The PDK used here is IHP SG13G2 with a modified .lib file: the timing, capacitance and power values were changed, while the .lef, .gds and wire RC files are unchanged. All results below are for the modified .lib, and differ from what the original PDK gives.

<file path="src/rtl/instruction_fetch_decode.sv">
// Single-instruction fetch/decode stage: PC drives a synchronous ROM, the fetched
// byte is latched into IR and decoded into one-hot flags. Build with IFD_BREAKPOINT_EN for breakpoint/halt support.
module instruction_fetch_decode (
  input  logic       clk,
  input  logic       reset,
  input  logic       increment_pc,
  input  logic       commit_branch,
  output logic [7:0] instr_addr,
  input  logic [7:0] instr_data,
  output logic       instr_valid,
  output logic       br,
  output logic       brz,
  output logic       addi,
  output logic       subi,
  output logic       sr0,
  output logic       srh0,
  output logic       clr,
  output logic       mov,
  output logic       mova,
  output logic       movr,
  output logic       movrhs,
  output logic       pause,
  output logic [1:0] dst,
  output logic [1:0] src,
  output logic [2:0] imm3,
  output logic [3:0] imm4,
`ifdef IFD_BREAKPOINT_EN
  input  logic [7:0] bp_addr,
  input  logic       bp_enable,
  input  logic       resume,
  output logic       halted,
`endif
  output logic [1:0] state_dbg
);

  typedef enum logic [1:0] {
    S_FETCH   = 2'd0,
    S_CAPTURE = 2'd1,
    S_VALID   = 2'd2,
    S_HALT    = 2'd3
  } state_t;

  state_t      state;
  logic [7:0]  pc;
  logic [7:0]  ir;
  logic [11:0] flags_q;
  logic [7:0]  branch_off;

  // Flag bit order, MSB first: br brz addi subi sr0 srh0 clr mov mova movr movrhs pause
  function automatic logic [11:0] decode(input logic [7:0] op);
    logic [11:0] f;
    f = '0;
    case (op[7:5])
      3'b000: f[11] = 1'b1;
      3'b001: f[10] = 1'b1;
      3'b010: f[9]  = 1'b1;
      3'b011: f[8]  = 1'b1;
      3'b100: if (op[4]) f[6] = 1'b1; else f[7] = 1'b1;
      3'b101: f[5]  = 1'b1;
      3'b110: f[4]  = 1'b1;
      default: begin
        case (op[4:3])
          2'b00:   f[3] = 1'b1;
          2'b01:   f[2] = 1'b1;
          2'b10:   f[1] = 1'b1;
          default: f[0] = 1'b1;
        endcase
      end
    endcase
    return f;
  endfunction

  assign branch_off = {{3{ir[4]}}, ir[4:0]};

  // Handshake: the control FSM may pulse increment_pc/commit_branch only while
  // instr_valid=1; that edge consumes the instruction. Pulses at other times are dropped.
  always_ff @(posedge clk) begin
    if (reset) begin
      pc      <= 8'h00;
      ir      <= 8'h00;
      flags_q <= '0;
      state   <= S_FETCH;
    end else begin
      case (state)
        S_FETCH: state <= S_CAPTURE;
        S_CAPTURE: begin
          ir <= instr_data;
`ifdef IFD_BREAKPOINT_EN
          if (bp_enable && (pc == bp_addr)) begin
            state <= S_HALT;
          end else begin
            flags_q <= decode(instr_data);
            state   <= S_VALID;
          end
`else
          flags_q <= decode(instr_data);
          state   <= S_VALID;
`endif
        end
        S_VALID: begin
          if (commit_branch) begin
            pc      <= pc + branch_off;
            flags_q <= '0;
            state   <= S_FETCH;
          end else if (increment_pc) begin
            pc      <= pc + 8'd1;
            flags_q <= '0;
            state   <= S_FETCH;
          end
        end
`ifdef IFD_BREAKPOINT_EN
        S_HALT: begin
          // IR was captured on the way in; resuming just republishes it.
          if (resume) begin
            flags_q <= decode(ir);
            state   <= S_VALID;
          end
        end
`endif
        default: state <= S_FETCH;
      endcase
    end
  end

  assign instr_addr  = pc;
  assign instr_valid = (state == S_VALID);
  assign state_dbg   = state;
`ifdef IFD_BREAKPOINT_EN
  assign halted      = (state == S_HALT);
`endif

  assign {br, brz, addi, subi, sr0, srh0, clr, mov, mova, movr, movrhs, pause} = flags_q;
  assign dst  = ir[4:3];
  assign src  = ir[2:1];
  assign imm3 = ir[2:0];
  assign imm4 = ir[3:0];

endmodule
</file>
<file path="config.mk">
export PLATFORM = ihp-sg13g2
export DESIGN_NAME = instruction_fetch_decode
export DESIGN_NICKNAME = d
export VERILOG_FILES = /design/src/rtl/instruction_fetch_decode.sv
export SDC_FILE = /design/constraint.sdc
export NUM_CORES = 1
export LEC_CHECK = 0
export ABC_AREA = 1
export BUFFER_PORTS_ARGS = -buffer_cell sg13g2_buf_2
export CAP_MARGIN = 20
export CELL_PAD_IN_SITES_DETAIL_PLACEMENT = 1
export CELL_PAD_IN_SITES_GLOBAL_PLACEMENT = 2
export CORE_ASPECT_RATIO = 1.75
export CORE_MARGIN = 24
export CORE_UTILIZATION = 35
export CTS_CLUSTER_SIZE = 8
export DETAILED_ROUTE_END_ITERATION = 16
export LIB_FILES = /design/modified/sg13g2_stdcell_typ_1p20V_25C.lib
export PLACE_DENSITY = 0.89
export RECOVER_POWER = 100
export SLEW_MARGIN = 20
export SYNTH_ARGS = -nofsm -noshare
export SYNTH_HDL_FRONTEND = slang
export SYNTH_SLANG_ARGS = --single-unit
</file>
<file path="constraint.sdc">
create_clock -name clk -period 2.01 [get_ports clk]
set_input_delay 0.1005 -clock clk [delete_from_list [all_inputs] [get_ports clk]]
set_output_delay 0.1005 -clock clk [all_outputs]
set_load 0.005 [all_outputs]
</file>
<file path="ihp-sg13g2_excerpts/config.mk">
# Some lines of ihp-sg13g2/config.mk
# A value set with ?= is a default, which the design's own settings replace.
export DONT_USE_CELLS += \
sg13g2_lgcp_1 \
sg13g2_sighold \
sg13g2_slgcp_1 \
sg13g2_dfrbp_2
export IO_PLACER_V ?= Metal2
export IO_PLACER_H ?= Metal3
export CORE_MARGIN ?= 17.5
export PLACE_DENSITY ?= 0.65
export MIN_ROUTING_LAYER    ?= Metal2
export MAX_ROUTING_LAYER    ?= Metal5
</file>
<file path="ihp-sg13g2_excerpts/tech.lef">
# Some lines of ihp-sg13g2/lef/sg13g2_tech.lef
LAYER Metal2
  TYPE ROUTING ;
  DIRECTION VERTICAL ;
  PITCH 0.48 ;
  WIDTH 0.20 ;
END Metal2
LAYER Metal3
  TYPE ROUTING ;
  DIRECTION HORIZONTAL ;
  PITCH 0.42 ;
  WIDTH 0.20 ;
END Metal3
LAYER Metal4
  TYPE ROUTING ;
  DIRECTION VERTICAL ;
  PITCH 0.48 ;
  WIDTH 0.20 ;
END Metal4
LAYER Metal5
  TYPE ROUTING ;
  DIRECTION HORIZONTAL ;
  PITCH 0.42 ;
  WIDTH 0.20 ;
END Metal5
# Some lines of ihp-sg13g2/lef/sg13g2_stdcell.lef
SITE CoreSite
  CLASS CORE ;
  SIZE 0.48 BY 3.78 ;
END CoreSite
</file>
<file path="ihp-sg13g2_excerpts/setRC.tcl">
# Some lines of ihp-sg13g2/setRC.tcl
# Resistance in kohm and capacitance in pF, per um of wire. Final timing uses extracted values instead.
set_layer_rc -layer Metal2 -resistance 2.53519E-03 -capacitance 1.69121E-04
set_layer_rc -layer Metal3 -resistance 1.54329E-03 -capacitance 1.82832E-04
set_layer_rc -layer Metal4 -resistance 6.31424E-04 -capacitance 1.66454E-04
set_layer_rc -layer Metal5 -resistance 6.84051E-04 -capacitance 8.57431E-05
set_wire_rc -signal -resistance 2.07259E-03 -capacitance 1.73072E-04
set_wire_rc -clock -resistance 2.48603E-03 -capacitance 1.44812E-04
</file>
<file path="ihp-sg13g2_excerpts/modified/cells.lib">
/* modified .lib (not the original values) */
/* An excerpt, not the whole library; the values are the modified ones that the flow read. It holds,
   for a selection of cell families, the type with the most instances after synthesis of the first
   run. Some cells of the worst setup path after layout of the first run are included. Some of that
   path's arcs have their delay table, with only the index points near the path's slews and loads.
   The other tables are samples, cut to their first index points. Everything else is left out. */
/* /design/modified/sg13g2_stdcell_typ_1p20V_25C.lib (modified) */
library (sg13g2_stdcell_typ_1p20V_25C) {
  delay_model : table_lookup;
  capacitive_load_unit (1,pf);
  leakage_power_unit : "1pW";
  time_unit : "1ns";
  voltage_unit : "1V";
  nom_voltage : 1.2;
  power_lut_template (POWER_7x7ds1) {
    variable_1 : input_transition_time;
    variable_2 : total_output_net_capacitance;
  }
  lu_table_template (TIMING_DELAY_7x7ds1) {
    variable_1 : input_net_transition;
    variable_2 : total_output_net_capacitance;
  }
  power_lut_template (passive_POWER_7x1ds1) {
    variable_1 : input_transition_time;
  }
  cell (sg13g2_a21oi_1) {
    area : 9.072;
    cell_leakage_power : 109.898;
    pin (Y) {
      direction : "output";
      function : "!((A1*A2)+B1)";
      timing () {
        related_pin : "A1";
        timing_sense : negative_unate;
        timing_type : combinational;
        cell_rise (TIMING_DELAY_7x7ds1) {
          index_1 ("0.0186, 0.0966, 0.174");
          index_2 ("0.001, 0.0234");
          values ( \
            "0.0487866, 0.185851", \
            "0.0755537, 0.219608", \
            "0.0902061, 0.24799" \
          );
        }
      }
      internal_power () {
        related_pin : "B1";
        rise_power (POWER_7x7ds1) {
          index_1 ("0.0186, 0.0966");
          index_2 ("0.001, 0.0234");
          values ( \
            "0.00209454, 0.00251245", \
            "0.00203902, 0.00228001" \
          );
        }
      }
    }
    pin (A1) {
      direction : "input";
      capacitance : 0.00334545;
    }
    pin (A2) {
      direction : "input";
      capacitance : 0.00338493;
    }
    pin (B1) {
      direction : "input";
      capacitance : 0.0031949;
    }
  }
  cell (sg13g2_buf_1) {
    area : 7.2576;
    cell_leakage_power : 98.1821;
    pin (X) {
      direction : "output";
      function : "A";
      timing () {
        related_pin : "A";
        timing_sense : positive_unate;
        timing_type : combinational;
        cell_fall (TIMING_DELAY_7x7ds1) {
          index_1 ("0.0186, 0.0966");
          index_2 ("0.001, 0.0234, 0.039, 0.0648");
          values ( \
            "0.0447936, 0.0917073, 0.121358, 0.170143", \
            "0.0726591, 0.120816, 0.150522, 0.199346" \
          );
        }
      }
    }
    pin (A) {
      direction : "input";
      capacitance : 0.00210495;
    }
  }
  cell (sg13g2_dfrbpq_1) {
    area : 48.9888;
    cell_leakage_power : 673.881;
    pin (Q) {
      direction : "output";
      function : "IQ";
      timing () {
        related_pin : "CLK";
        timing_sense : non_unate;
        timing_type : rising_edge;
        cell_rise (TIMING_DELAY_7x7ds1) {
          index_1 ("0.0186, 0.0966");
          index_2 ("0.001, 0.0234");
          values ( \
            "0.159438, 0.225987", \
            "0.197761, 0.264896" \
          );
        }
      }
    }
    pin (CLK) {
      direction : "input";
      capacitance : 0.00213265;
      internal_power () {
        rise_power (passive_POWER_7x1ds1) {
          index_1 ("0.0186, 0.0966");
          values ( \
            "0.0079537, 0.00767556" \
          );
        }
      }
    }
    pin (D) {
      direction : "input";
      capacitance : 0.00109311;
    }
    pin (RESET_B) {
      direction : "input";
      capacitance : 0.00391673;
    }
    ff (IQ,IQN) {
      clear : "RESET_B'";
      clocked_on : "CLK";
      next_state : "D";
    }
  }
  cell (sg13g2_inv_1) {
    area : 5.4432;
    cell_leakage_power : 112.776;
    pin (Y) {
      direction : "output";
      function : "!(A)";
      timing () {
        related_pin : "A";
        timing_sense : negative_unate;
        timing_type : combinational;
        cell_fall (TIMING_DELAY_7x7ds1) {
          index_1 ("0.0186, 0.0966, 0.174, 0.3294");
          index_2 ("0.001, 0.0234, 0.039");
          values ( \
            "0.0129245, 0.0468963, 0.0692952", \
            "0.0257947, 0.0766025, 0.101063", \
            "0.0327644, 0.0987318, 0.127512", \
            "0.0415793, 0.131846, 0.168973" \
          );
        }
      }
    }
    pin (A) {
      direction : "input";
      capacitance : 0.00278143;
    }
  }
  cell (sg13g2_nand2_1) {
    area : 7.2576;
    cell_leakage_power : 72.3086;
    pin (Y) {
      direction : "output";
      function : "!(A*B)";
      timing () {
        related_pin : "A";
        timing_sense : negative_unate;
        timing_type : combinational;
        cell_rise (TIMING_DELAY_7x7ds1) {
          index_1 ("0.0186, 0.0966, 0.174");
          index_2 ("0.001, 0.0234");
          values ( \
            "0.0165841, 0.063408", \
            "0.0319051, 0.0945445", \
            "0.0395509, 0.119215" \
          );
        }
      }
    }
    pin (A) {
      direction : "input";
      capacitance : 0.00317452;
    }
    pin (B) {
      direction : "input";
      capacitance : 0.00327593;
    }
  }
  cell (sg13g2_nor2_1) {
    area : 7.2576;
    cell_leakage_power : 77.9481;
    pin (Y) {
      direction : "output";
      function : "!(A+B)";
      internal_power () {
        related_pin : "B";
        rise_power (POWER_7x7ds1) {
          index_1 ("0.0186, 0.0966");
          index_2 ("0.001, 0.0234");
          values ( \
            "0.00169615, 0.0020134", \
            "0.00163281, 0.00182107" \
          );
        }
      }
    }
    pin (A) {
      direction : "input";
      capacitance : 0.00307109;
    }
    pin (B) {
      direction : "input";
      capacitance : 0.00294825;
    }
  }
  cell (sg13g2_nor3_1) {
    area : 9.072;
    pin (Y) {
      direction : "output";
      function : "!(A+B+C)";
      timing () {
        related_pin : "B";
        timing_sense : negative_unate;
        timing_type : combinational;
        cell_rise (TIMING_DELAY_7x7ds1) {
          index_1 ("0.0186, 0.0966");
          index_2 ("0.001, 0.0234");
          values ( \
            "0.05207, 0.19722", \
            "0.0704325, 0.218193" \
          );
        }
      }
    }
    pin (A) {
      direction : "input";
      capacitance : 0.00304109;
    }
    pin (B) {
      direction : "input";
      capacitance : 0.00305248;
    }
    pin (C) {
      direction : "input";
      capacitance : 0.00292775;
    }
  }
  cell (sg13g2_o21ai_1) {
    area : 9.072;
    cell_leakage_power : 117.775;
    pin (Y) {
      direction : "output";
      function : "!((A1+A2)*B1)";
      timing () {
        related_pin : "A1";
        timing_sense : negative_unate;
        timing_type : combinational;
        cell_rise (TIMING_DELAY_7x7ds1) {
          index_1 ("0.0186, 0.0966, 0.174");
          index_2 ("0.001, 0.0234, 0.039");
          values ( \
            "0.0588205, 0.196792, 0.291266", \
            "0.0839065, 0.225308, 0.320031", \
            "0.100218, 0.249713, 0.344783" \
          );
        }
      }
    }
    pin (A1) {
      direction : "input";
      capacitance : 0.00330412;
    }
    pin (A2) {
      direction : "input";
      capacitance : 0.00327379;
    }
    pin (B1) {
      direction : "input";
      capacitance : 0.00314544;
    }
  }
  cell (sg13g2_tiehi) {
    area : 7.2576;
    cell_leakage_power : 59.2274;
    pin (L_HI) {
      direction : "output";
      function : "1";
    }
  }
  cell (sg13g2_xnor2_1) {
    area : 14.5152;
    cell_leakage_power : 317.47;
    pin (Y) {
      direction : "output";
      function : "!(A^B)";
      timing () {
        related_pin : "A";
        timing_sense : non_unate;
        timing_type : combinational;
        cell_rise (TIMING_DELAY_7x7ds1) {
          index_1 ("0.0186, 0.0966, 0.174");
          index_2 ("0.001, 0.0234, 0.039");
          values ( \
            "0.0391652, 0.134219, 0.19897", \
            "0.0589952, 0.15738, 0.222393", \
            "0.071314, 0.177384, 0.242959" \
          );
        }
      }
    }
    pin (A) {
      direction : "input";
      capacitance : 0.00477852;
    }
    pin (B) {
      direction : "input";
      capacitance : 0.00432506;
    }
  }
}
</file>
The following results are with the modified .lib, not the original.
# [Yosys cells after proc, flatten, opt, wreduce, memory -nomap -nowiden]
# Cells that the tools add are included.
[totals] reg_bits=27 latch_bits=0 ram_bits=0 romBits=0 in_bits=12 output_inout_bits=34 elab_cells=48 mem_count=0
[classes] addsub=2 multipliers=0 div=0 n_lt_le_gt_ge=0 n_eq_ne=11 n_shift=0 n_mux=22 n_bitwise=0 n_reduce_logical=9
[op_table] cell="two-way mux 12 bit" count=2
[op_table] cell="one-hot mux 12 bit (2 select lines)" count=1
[op_table] cell="two-way mux 8 bit" count=2
[op_table] cell="two-way mux 1 bit" count=12
[op_table] cell="equality test 3 bit, second input constant" count=3
[op_table] cell="adder 8 x 1 -> 8 bit, second input constant" count=1
[op_table] cell="adder 8 bit" count=1
[op_table] cell="OR reduction 7 bit" count=1
[op_table] cell="equality test 3 x 2 -> 1 bit, second input constant" count=2
[op_table] cell="two-way mux 2 bit" count=3
[op_table] cell="one-hot mux 2 bit (3 select lines)" count=1
[op_table] cell="equality test 2 x 1 -> 1 bit, second input constant" count=2
[op_table] cell="equality test 2 bit, second input constant" count=2
[op_table] cell="zero test 2 bit" count=2
[op_table] cell="two-way mux 4 bit" count=1
[op_table] cell="AND reduction 2 bit" count=2
[op_table] cell="nonzero test 2 bit" count=2
[op_table] cell="equality test 3 x 1 -> 1 bit, second input constant" count=1
[op_table] cell="zero test 3 bit" count=1
[op_table] cell="inequality test 3 bit, second input constant" count=1
[op_table] cell="OR reduction 3 bit" count=1

# [Depth between registers and ports, before layout]
# Gate-level depths: netlist of the first run.
[depth] depth_word=5 mapped_depth=15 mapped_depth_nobuf=14

# [Worst setup path after synthesis of the first run]
# No wires, ideal clock.
[synth_path] path_kind="register -> register" from="register ir[1]" to="register pc[6] (netlist: instr_addr[6])" setup_ns=0.119 arrival_time_ns=0.754 setup_slack_ns=1.136 stages_incl_launch_ff=14 path_buffers=0 period_less_slack_ns=0.874 path_cell_list="dfrbpq_1 > nand2_2 > xnor2_1 > nand2_1 > nand2_2 > nand2_2 > nand2_2 > nand2_2 > nand3_1 > nand3_1 > nand2b_1 > xor2_1 > nor2_1 > nor2_1"
[synth_between] elab_chain_cells=2
[synth_lines] element="start, declared" line="45" text="logic [7:0] ir;"
[synth_lines] element="start signal, assigned" line="87" text="ir <= instr_data;"
[synth_lines] element="adder 8 bit" line="102" text="pc <= pc + branch_off;"
[synth_lines] element="two-way mux 8 bit" line="101" text="if (commit_branch) begin"
[synth_lines] element="end signal, assigned" line="102"
[synth_lines] element="end signal, assigned" line="106" text="pc <= pc + 8'd1;"
[synth_lines] element="end, declared" line="44" text="logic [7:0] pc;"
# No other way between the ends.
# A chain may end at the register's enable or synchronous reset.

# [Worst setup path after layout of the first run]
[layout_path] from="register state[1] (netlist: state_dbg[1])" to="register flags_q[6]"
[layout_between] elab_chain_cells=3
[layout_lines] element="start, declared" line="43" text="state_t state;"
[layout_lines] element="start signal, assigned" line="82" text="state <= S_FETCH;"
[layout_lines] element="start signal, assigned" line="85" text="S_FETCH: state <= S_CAPTURE;"
[layout_lines] element="start signal, assigned" line="97" text="state <= S_VALID;"
[layout_lines] element="equality test 2 bit / equality test 2 x 1 -> 1 bit (equally long branches)" line="84" text="case (state)"
[layout_lines] element="inequality test 3 bit (no source line) / nonzero test 2 bit (equally long branches)"
[layout_lines] element="AND reduction 2 bit (no source line)"
[layout_lines] element="end signal, assigned" line="96" text="flags_q <= decode(instr_data);"
[layout_lines] element="end, declared" line="46" text="logic [11:0] flags_q;"
# Parallel ways exist; a longest one is shown, timed or not.

# [Use of the excerpt's cells after synthesis of the first run]
[synth_cell_usage] cell="dfrbpq_1" count=27 total_area_um2=1322.7
[synth_cell_usage] cell="nor2_1" count=27 total_area_um2=196.0
[synth_cell_usage] cell="inv_1" count=22 total_area_um2=119.8
[synth_cell_usage] cell="a21oi_1" count=15 total_area_um2=136.1
[synth_cell_usage] cell="nand2_1" count=14 total_area_um2=101.6
[synth_cell_usage] cell="nor3_1" count=13 total_area_um2=117.9
[synth_cell_usage] cell="o21ai_1" count=12 total_area_um2=108.9
[synth_cell_usage] cell="buf_1" count=9 total_area_um2=65.3
[synth_cell_usage] cell="xnor2_1" count=8 total_area_um2=116.1
[synth_cell_usage] cell="tiehi" count=1 total_area_um2=7.3
[synth_cell_usage] cell="other types (12)" count=39 total_area_um2=448.0
[synth_cell_usage] cell="all cells" count=187 total_area_um2=2739.6

# [Cell delays on the worst setup path of the routed design of the first run]
# Loads are pin plus wire capacitance. Wire resistance can move a delay away from a plain table lookup.
[layout_path_start] path_kind="register -> register" launch_clock_arrival_ns=0.1594
[layout_arcs] cell="dfrbpq_1" pins="CLK to Q" edges="rise to rise" wire_delay_in_ns=0.0000 input_slew_ns=0.0395 fanout=3 output_load_pF=0.0109 cell_delay_ns=0.1991 out_arrival_ns=0.3585
[layout_arcs] cell="inv_1" pins="A to Y" edges="rise to fall" wire_delay_in_ns=0.0001 input_slew_ns=0.0545 fanout=2 output_load_pF=0.0071 cell_delay_ns=0.0302 out_arrival_ns=0.3888
[layout_arcs] cell="nor2_1" pins="B to Y" edges="fall to rise" wire_delay_in_ns=0.0000 input_slew_ns=0.0219 fanout=8 output_load_pF=0.0377 cell_delay_ns=0.1835 out_arrival_ns=0.5723
[layout_arcs] cell="inv_1" pins="A to Y" edges="rise to fall" wire_delay_in_ns=0.0010 input_slew_ns=0.2332 fanout=3 output_load_pF=0.0172 cell_delay_ns=0.0902 out_arrival_ns=0.6636
[layout_arcs] cell="nor2_1" pins="B to Y" edges="fall to rise" wire_delay_in_ns=0.0001 input_slew_ns=0.0700 fanout=8 output_load_pF=0.0335 cell_delay_ns=0.1818 out_arrival_ns=0.8455
[layout_arcs] cell="nor2_1" pins="B to Y" edges="rise to fall" wire_delay_in_ns=0.0001 input_slew_ns=0.2084 fanout=4 output_load_pF=0.0196 cell_delay_ns=0.1074 out_arrival_ns=0.9530
[layout_arcs] cell="buf_1" pins="A to X" edges="fall to fall" wire_delay_in_ns=0.0002 input_slew_ns=0.0830 fanout=8 output_load_pF=0.0328 cell_delay_ns=0.1336 out_arrival_ns=1.0867
[layout_arcs] cell="buf_1" pins="A to X" edges="fall to fall" wire_delay_in_ns=0.0004 input_slew_ns=0.0913 fanout=7 output_load_pF=0.0282 cell_delay_ns=0.1277 out_arrival_ns=1.2148
[layout_arcs] cell="inv_1" pins="A to Y" edges="fall to rise" wire_delay_in_ns=0.0003 input_slew_ns=0.0796 fanout=6 output_load_pF=0.0257 cell_delay_ns=0.0809 out_arrival_ns=1.2960
[layout_arcs] cell="nor2_1" pins="B to Y" edges="rise to fall" wire_delay_in_ns=0.0002 input_slew_ns=0.0744 fanout=1 output_load_pF=0.0042 cell_delay_ns=0.0343 out_arrival_ns=1.3305
[layout_arcs] cell="nor3_1" pins="B to Y" edges="fall to rise" wire_delay_in_ns=0.0000 input_slew_ns=0.0222 fanout=1 output_load_pF=0.0022 cell_delay_ns=0.0605 out_arrival_ns=1.3910
[layout_path_end] arrival_time_ns=1.3911 required_ns=2.0463 setup_slack_ns=0.6552

The following results are with the modified .lib, not the original.
==> results_dict.tcl, run 1 <==
set metrics [dict create \
    drive_above_1_share 0.09653 \
    slowest_stage "dfrbpq_1" \
    vias 1327 \
    finalClockSkew_ns 0.001512 \
    antenna_cells 0 \
    cp.arrival_ns 1.39 \
    cp_max_fo 8 \
    fin_crit_ns 1.355 \
    hold_ws_ns 0.1038 \
    detail-route-antenna-nets 0 \
    clk_pin_slew_ns 0.04 \
    hold_start "instr_data[3]" \
    grt_pass1_vias 1496 \
    synthFlopType "dfrbpq_1" \
    status "finished clean" \
    powerDensity_mw_per_mm2 284.7 \
    clock.fmax_mhz 738.1 \
    rsz0062_at_grt "false" \
    numCtsBuffers 5 \
    grt_overflow 0 \
    final_common_cell "buf_1" \
    r2r-start "state_dbg[1]" \
    core_mm2 0.007566 \
    slew_violations 0 \
    reg2reg_slack_ns 0.66 \
    drt_iter0_drc 72 \
    grt_pass1_wl_mm 9.820 \
    io_pins 46 \
    hold_depth 3 \
    drt_pass1_iterations 4 \
    yosys_warnings 1 \
    rows 30 \
    critPathKind "flip-flop to flip-flop" \
    tap_cells 0 \
    syn2layout_area_growth_pct 19.21 \
    r2r_end "flags_q[6]" \
    wl_metal3_mm 2.111 \
    drc 0 \
    wire_per_inst_um 22.72 \
    cts_resized 0 \
    synth-seq-area-share 0.4828 \
    ys_types 22 \
    fin_nets 272 \
    post-route-period-util 0.6740 \
    grt_max_degree 9 \
    critPathMostFrequentCell "nor2_1" \
    postSynthAreaPerCell_um2 14.65 \
    die_h_um 165.0 \
    postSynthCellCount 187 \
    initial_core_util 0.3621 \
    ff2ff_path_depth 10 \
    cts_setup_buffers 0 \
    setup_viol 0 \
    dieArea_mm2 0.01896 \
    clk_latency_ns 0.16 \
    antenna_found_initial 0 \
    netlist_area_mm2 0.002740 \
    wl_metal4_um 19 \
    startpoint "state_dbg[1]" \
    crit_required_ns 2.05 \
    routed_wl_mm 5.885 \
    finalWeightedCongestion 0.4678 \
    port-buffer-count 45 \
    critPathCaptureType "flip-flop" \
    htreeDepth 2 \
    worst_pin_slew_ns 0.2332 \
    routed_via_density 5.124 \
    cap_violations 0 \
    cts_max_path_buffers 2 \
    clkSinkCount 27 \
    critPathLaunchType "flip-flop" \
    cpPeakStageDelay_ns 0.20 \
    crit_chain "inv_1 -> nor2_1 -> inv_1 -> nor2_1 -> nor2_1 -> buf_1 -> buf_1 -> inv_1 -> nor2_1 -> nor3_1" \
    hold_buffers 0 \
    p_leak_nw 259.2 \
    hold_class "input pin to flip-flop" \
    cts-root-buf "buf_4" \
    mostFrequentLayoutCells "buf_1, nor2_1, dfrbpq_1, tiehi, inv_1" \
    tns_ns 0 \
    metal2_length_mm 3.754 \
    vdd_ir_drop_max_uv 1738 \
    timing.final.hold_violations 0 \
    synth_seq_cells 27 \
    cts_tree "done" \
    grt_util_all_layers 0.04816 \
    slew-limit-headroom 0.9070 \
    dp_hpwl_mm 4.930 \
    min_to "ir[3]" \
    n_fill_cell 588 \
    die_w_um 114.9 \
    fanout_violations 0 \
]
cell usage after synthesis, drive strengths merged, types with 4 or more instances:
master  instances  share of area
a21oi          15          0.050
a22oi           4          0.016
buf            12          0.047
dfrbpq         27           0.48
inv            22          0.044
nand2          20          0.061
nand3           7          0.023
nor2           32          0.091
nor3           13          0.043
nor4            4          0.016
o21ai          12          0.040
xnor2           8          0.042
worst max path at each step:
stage / endpoint / depth (start not counted) / slack (ns)
CTS: flags_q[7] / 10 / 0.86
finish: flags_q[6] / 10 / 0.66
detailed placement: flags_q[7] / 10 / 0.87
floorplan: instr_addr[6] / 13 / 1.14
global placement: flags_q[9] / 10 / 0.89
global route: flags_q[10] / 10 / 0.47
power breakdown:
group	total, mW	internal, mW	switching [mW]
logic	0.141	0.0512	0.0893
clock network	0.213	0.108	0.105
registers	0.576	0.557	0.0188
total	0.930	0.717	0.213
sequential cells by signal, indices dropped and copies added, names as in the netlist:
register,cells
flags_q,12
instr_addr,8
ir,5
state_dbg,2
logic make-up (layout without fill, tap and decap cells):
family | after synthesis | in the layout | synth area share
AOI/OAI and AO/OA | 31 | 31 | 0.1052
buffers and inverters | 34 | 80 | 0.09073
DFF | 27 | 27 | 0.4828
xor gates and xnor gates | 11 | 11 | 0.05828
and+or+nand+nor | 83 | 83 | 0.2603
other | 1 | 27 | 0.002649
critical path, delay by kind of cell (launching register included):
family / cells / cell delay (ns)
buffers and inverters: 5 / 0.46
and+or+nand+nor: 5 / 0.56
DFF: 1 / 0.20
layer usage:
metal,global-route usage,part of all wire
Metal2,0.1437,0.64
Metal5,0,0
Metal3,0.05877,0.36
Metal4,0,0.0032
stage by stage:
step	cell area (µm²)	util	setup WS (ns)	total power [mW]	cells
2_1_floorplan	2928	-	1.136	0.6702	213
3_3_place_gp	3259	0.4307	0.8932	0.7371	253
3_5_place_dp	3259	0.4307	0.8744	0.7398	253
4_1_cts	3339	0.4412	0.8570	0.9579	259
5_1_grt	3266	0.4317	0.4708	0.9903	259
6_report	3266	0.4317	0.6553	0.9297	259
area by class of cell:
type | instances | area, µm² | area share
clock buffers | 6 | 79.83 | 0.02444
inverters | 22 | 119.8 | 0.03667
tie cells | 27 | 196.0 | 0.06000
multi-input cells | 125 | 1150 | 0.3522
repair buffers | 52 | 397.4 | 0.1217
flip-flops and latches | 27 | 1323 | 0.4050
(Power assumes the default switching activity.)
==> run 2, diff against run 1 <==
--- a/config.mk
+++ b/config.mk
@@ -12,11 +12,11 @@
 export CELL_PAD_IN_SITES_GLOBAL_PLACEMENT = 2
 export CORE_ASPECT_RATIO = 1.75
 export CORE_MARGIN = 24
-export CORE_UTILIZATION = 35
+export CORE_UTILIZATION = 33
 export CTS_CLUSTER_SIZE = 8
 export DETAILED_ROUTE_END_ITERATION = 16
 export LIB_FILES = /design/modified/sg13g2_stdcell_typ_1p20V_25C.lib
-export PLACE_DENSITY = 0.89
+export PLACE_DENSITY = 0.85
 export RECOVER_POWER = 100
 export SLEW_MARGIN = 20
 export SYNTH_ARGS = -nofsm -noshare
==> constraint.sdc (replaced) <==
create_clock -name clk -period 1.34 [get_ports clk]
set_input_delay 0.067 -clock clk [delete_from_list [all_inputs] [get_ports clk]]
set_output_delay 0.067 -clock clk [all_outputs]
set_load 0.005 [all_outputs]
The following results are with the modified .lib, not the original.
==> run 2 against run 1 <==
- register-to-register slack worse by 0.43 ns
- hold slack worse by 0.052 ns
- global-route usage down 0.45 points
- critical endpoint is now instr_addr[7]
- largest cell class unchanged
==> results_dict.tcl, run 2 (synthesis gave the netlist of run 1 again) <==
set metrics [dict create \
    die_h_um 168.5 \
    post-route-period-util 0.8334 \
    wl_metal4_um 19 \
    numCtsBuffers 5 \
    worst_pin_slew_ns 0.1844 \
    critPathCaptureType "flip-flop" \
    critPathLaunchType "flip-flop" \
    cts_setup_buffers 0 \
    top_register "flags_q" \
    min_to "flags_q[11]" \
    hold_ws_ns 0.05223 \
    antenna_found_initial 0 \
    hold_depth 2 \
    drc 0 \
    hold_start "reset" \
    largest_reg_flops 12 \
    port-buffer-count 45 \
    routed_wl_mm 5.954 \
    grt_pass1_vias 1426 \
    critPathKind "flip-flop to flip-flop" \
    fin_nets 273 \
    tap_cells 0 \
    rsz0062_at_grt "false" \
    finalClockSkew_ns 0.003692 \
    fanout_violations 0 \
    tns_ns 0 \
    total_power_mw 1.400 \
    wl_metal3_mm 2.121 \
    hold_class "input pin to flip-flop" \
    clkSinkCount 27 \
    antenna_cells 0 \
    timing.final.hold_violations 0 \
    slew_violations 0 \
    cts_max_path_buffers 2 \
    cp.arrival_ns 1.17 \
    cap_violations 0 \
    r2r-start "state_dbg[1]" \
    ff2ff_path_depth 9 \
    p_leak_nw 286.7 \
    cts_tree "done" \
    clk_latency_ns 0.16 \
    vias 1313 \
    hold_buffers 0 \
    syn2layout_area_growth_pct 19.54 \
    grt_pass1_wl_mm 9.324 \
    clk_pin_slew_ns 0.04 \
    mostFrequentLayoutCells "buf_1, nor2_1, dfrbpq_1, tiehi, inv_1" \
    detail-route-antenna-nets 0 \
    metal2_length_mm 3.813 \
    grt_util_all_layers 0.04370 \
    drt_iter0_drc 81 \
    wire_per_inst_um 22.90 \
    grt_max_degree 9 \
    drive_above_1_share 0.1000 \
    dp_hpwl_mm 4.996 \
    dieArea_mm2 0.01970 \
    reg2reg_slack_ns 0.22 \
    crit_required_ns 1.39 \
    grt_overflow 0 \
    slew-limit-headroom 0.9264 \
    drt_pass1_iterations 4 \
    htreeDepth 2 \
    cts-root-buf "buf_4" \
    io_pins 46 \
    clock.fmax_mhz 895.4 \
    die_w_um 116.9 \
    rows 31 \
    routed_via_density 5.050 \
    powerDensity_mw_per_mm2 427.6 \
    core_mm2 0.008043 \
    fin_crit_ns 1.117 \
    r2r_end "instr_addr[7]" \
    finalWeightedCongestion 0.4841 \
    initial_core_util 0.3406 \
    status "finished clean" \
    cp_max_fo 8 \
    vdd_ir_drop_max_uv 4455 \
    setup_viol 0 \
    final_common_cell "buf_1" \
    cts_resized 0 \
]
==> run 2: changes by cell type in the layout (fill, tap and decap cells not counted), sizes merged <==
| cell | previous run | this run |
|---|---|---|
| buf | 58 | 59 |
==> run 2: final cells by class <==
cell class | count | area (µm²)
inverters | 22 | 119.8
flip-flops and latches | 27 | 1323
tie cells | 27 | 196.0
fillers | 639 | 4768
clock buffers | 6 | 79.83
repair buffers | 53 | 406.4
multi-input cells | 125 | 1150
==> run 2: power by group <==
part           internal [mW]  switching (mW)  total [mW]
Clock                  0.162           0.159       0.322
Combinational         0.0780           0.135       0.213
Sequential             0.836          0.0290       0.865
Total                   1.08           0.324        1.40
==> run 2: per-layer routing <==
metal,vias to the layer above,track usage,share of wire
Metal4,0,0,0.0032
Metal2,565,0.1290,0.64
Metal5,-,0,0
Metal3,6,0.05523,0.36
Metal1,742,-,-
==> run 2: worst max-delay path by stage <==
stage / startpoint / end / slack [ns] / depth (start not counted)
floorplan: ir[1] / instr_addr[6] / 0.47 / 13
global placement: state_dbg[1] / instr_addr[7] / 0.22 / 9
detailed placement: state_dbg[1] / instr_addr[7] / 0.20 / 9
CTS: state_dbg[1] / instr_addr[7] / 0.19 / 9
global route: state_dbg[1] / instr_addr[7] / 0.09 / 9
finish: state_dbg[1] / instr_addr[7] / 0.22 / 9
==> run 2: stage by stage <==
stage | setup WS, ns | utilization | instances | cell area, µm²
2_1_floorplan | 0.4664 | - | 213 | 2928
3_3_place_gp | 0.2200 | 0.4060 | 254 | 3266
3_5_place_dp | 0.2031 | 0.4060 | 254 | 3266
4_1_cts | 0.1921 | 0.4160 | 260 | 3346
5_1_grt | 0.08931 | 0.4072 | 260 | 3275
6_report | 0.2232 | 0.4072 | 260 | 3275
==> run 2: worst max-delay path, cell delays in order (launching register included) <==
cell	delay, ns
dfrbpq_1	0.21
inv_1	0.04
nor2_2	0.10
inv_1	0.07
nor2_2	0.10
buf_1	0.13
buf_1	0.14
inv_1	0.07
a21oi_1	0.07
nor2b_2	0.08
==> run 3, diff against run 2 <==
==> constraint.sdc (replaced) <==
create_clock -name clk -period 1.13 [get_ports clk]
set_input_delay 0.0565 -clock clk [delete_from_list [all_inputs] [get_ports clk]]
set_output_delay 0.0565 -clock clk [all_outputs]
set_load 0.005 [all_outputs]
The following results are with the modified .lib, not the original.
==> run 3 against run 2 <==
- routed wire length rose by 1.9%
- global-route usage rose by 0.098 points
- fmax is 11% higher
- sequential share of layout area shrank 0.067 points
- first-iteration DRC count decreased by 28%
- critical path type unchanged
==> results_dict.tcl, run 3 (synthesis gave the netlist of run 1 again) <==
set metrics [dict create \
    status "finished clean" \
    tns_ns 0 \
    critPathMostFrequentCell "inv_1" \
    instances_no_fill 261 \
    slew-limit-headroom 0.9234 \
    r2r-start "state_dbg[1]" \
    clock.fmax_mhz 991.5 \
    dieArea_mm2 0.01970 \
    drt_pass1_iterations 4 \
    final_util 0.4079 \
    cp_top_family "buffers and inverters" \
    drt_iter0_drc 58 \
    fin_crit_ns 1.009 \
    cts_setup_buffers 0 \
    cts_max_path_buffers 2 \
    critPathCaptureType "flip-flop" \
    vias 1332 \
    tap_cells 0 \
    final_area_mm2 0.003280 \
    routed_via_density 5.103 \
    antenna_cells 0 \
    crit_chain "inv_1 -> nor2_2 -> inv_1 -> nor2_2 -> buf_1 -> inv_1 -> a21oi_1 -> nor2b_2" \
    dp_hpwl_mm 5.109 \
    cts_tree "done" \
    vdd_ir_drop_max_uv 17340 \
    clkSinkCount 27 \
    hold_start "reset" \
    hold_class "input pin to flip-flop" \
    grt_util_all_layers 0.04467 \
    cpPeakStageDelay_ns 0.20 \
    htreeDepth 2 \
    initial_core_util 0.3406 \
    fanout_violations 0 \
    cts_resized 0 \
    io_pins 46 \
    hold_depth 2 \
    worst_pin_slew_ns 0.1920 \
    port-buffer-count 45 \
    grt_pass1_vias 1424 \
    clk_pin_slew_ns 0.04 \
    numCtsBuffers 5 \
    powerDensity_mw_per_mm2 507.2 \
    reg2reg_slack_ns 0.12 \
    cp.arrival_ns 1.06 \
    fin_nets 274 \
    ff2ff_path_depth 8 \
    slew_violations 0 \
    die_w_um 116.9 \
    top_register "flags_q" \
    r2r_end "instr_addr[7]" \
    die_h_um 168.5 \
    grt_max_degree 9 \
    setup_viol 0 \
    dp.cells 255 \
    drc 0 \
    post-route-period-util 0.8926 \
    slowest_stage "dfrbpq_1" \
    hold_buffers 0 \
    grt_overflow 0 \
    p_leak_nw 286.0 \
    dpl_cell_area_mm2 0.003273 \
    clk_latency_ns 0.16 \
    min_to "flags_q[4]" \
    critPathLaunchType "flip-flop" \
    grt_pass1_wl_mm 9.446 \
    mostFrequentLayoutCells "buf_1, nor2_1, dfrbpq_1, tiehi, inv_1" \
    final_common_cell "buf_1" \
    crit_required_ns 1.18 \
    cp_max_fo 8 \
    critPathKind "flip-flop to flip-flop" \
    drive_above_1_share 0.09579 \
    rsz0062_at_grt "false" \
    cts-root-buf "buf_4" \
    syn2layout_area_growth_pct 19.74 \
    largest_reg_flops 12 \
    finalWeightedCongestion 0.4878 \
    timing.final.hold_violations 0 \
    antenna_found_initial 0 \
    wire_per_inst_um 23.24 \
    core_mm2 0.008043 \
    cp_num_buf_inv 4 \
    finalClockSkew_ns 0.005977 \
    detail-route-antenna-nets 0 \
    rows 31 \
    routed_wl_mm 6.065 \
    total_power_mw 1.664 \
    cap_violations 0 \
]
==> run 3: cell types whose count changed in the layout (fill, tap and decap cells not counted) <==
| cell | change |
|---|---|
| nand2_2 | -1 |
| buf_2 | -1 |
| nor2_2 | +1 |
| nand2_1 | +1 |
| buf_1 | +2 |
| nor2_1 | -1 |
==> run 3: final cells by class <==
cell class | count | area, µm²
Sequential cell | 27 | 1323
Inverter | 22 | 119.8
Timing Repair Buffer | 54 | 411.9
Multi-Input combinational cell | 125 | 1150
Tie cell | 27 | 196.0
Clock buffer | 6 | 79.83
Fill cell | 637 | 4763
==> run 3: layer usage <==
layer	global-route usage	up-vias	wire (µm)
Metal4	0	0	51
Metal3	0.05631	4	2152
Metal5	0	-	0
Metal2	0.1321	576	3861
Metal1	-	752	-
==> run 3: worst max-delay path by stage <==
stage / startpoint / to / slack (ns) / cells after the start
floorplan: ir[1] / instr_addr[6] / 0.26 / 13
global placement: state_dbg[1] / instr_addr[7] / 0.18 / 8
detailed placement: state_dbg[1] / instr_addr[7] / 0.13 / 8
CTS: state_dbg[1] / instr_addr[7] / 0.12 / 8
global route: state_dbg[1] / flags_q[0] / 0.02 / 9
finish: state_dbg[1] / instr_addr[7] / 0.12 / 8
==> run 3: power by group <==
| part | internal (mW) | switching [mW] | total [mW] |
|---|---|---|---|
| Combinational | 0.0944 | 0.163 | 0.258 |
| Clock | 0.193 | 0.190 | 0.384 |
| Sequential | 0.991 | 0.0316 | 1.02 |
| Total | 1.28 | 0.385 | 1.66 |
==> run 3: through the flow <==
step           worst slack [ns]  hold WS, ns
3_3_place_gp             0.1798       0.2042
3_5_place_dp             0.1291       0.2040
4_1_cts                  0.1203      0.02658
2_1_floorplan            0.2564       0.1559
6_report                 0.1214      0.06564
5_1_grt                 0.02144      0.05357
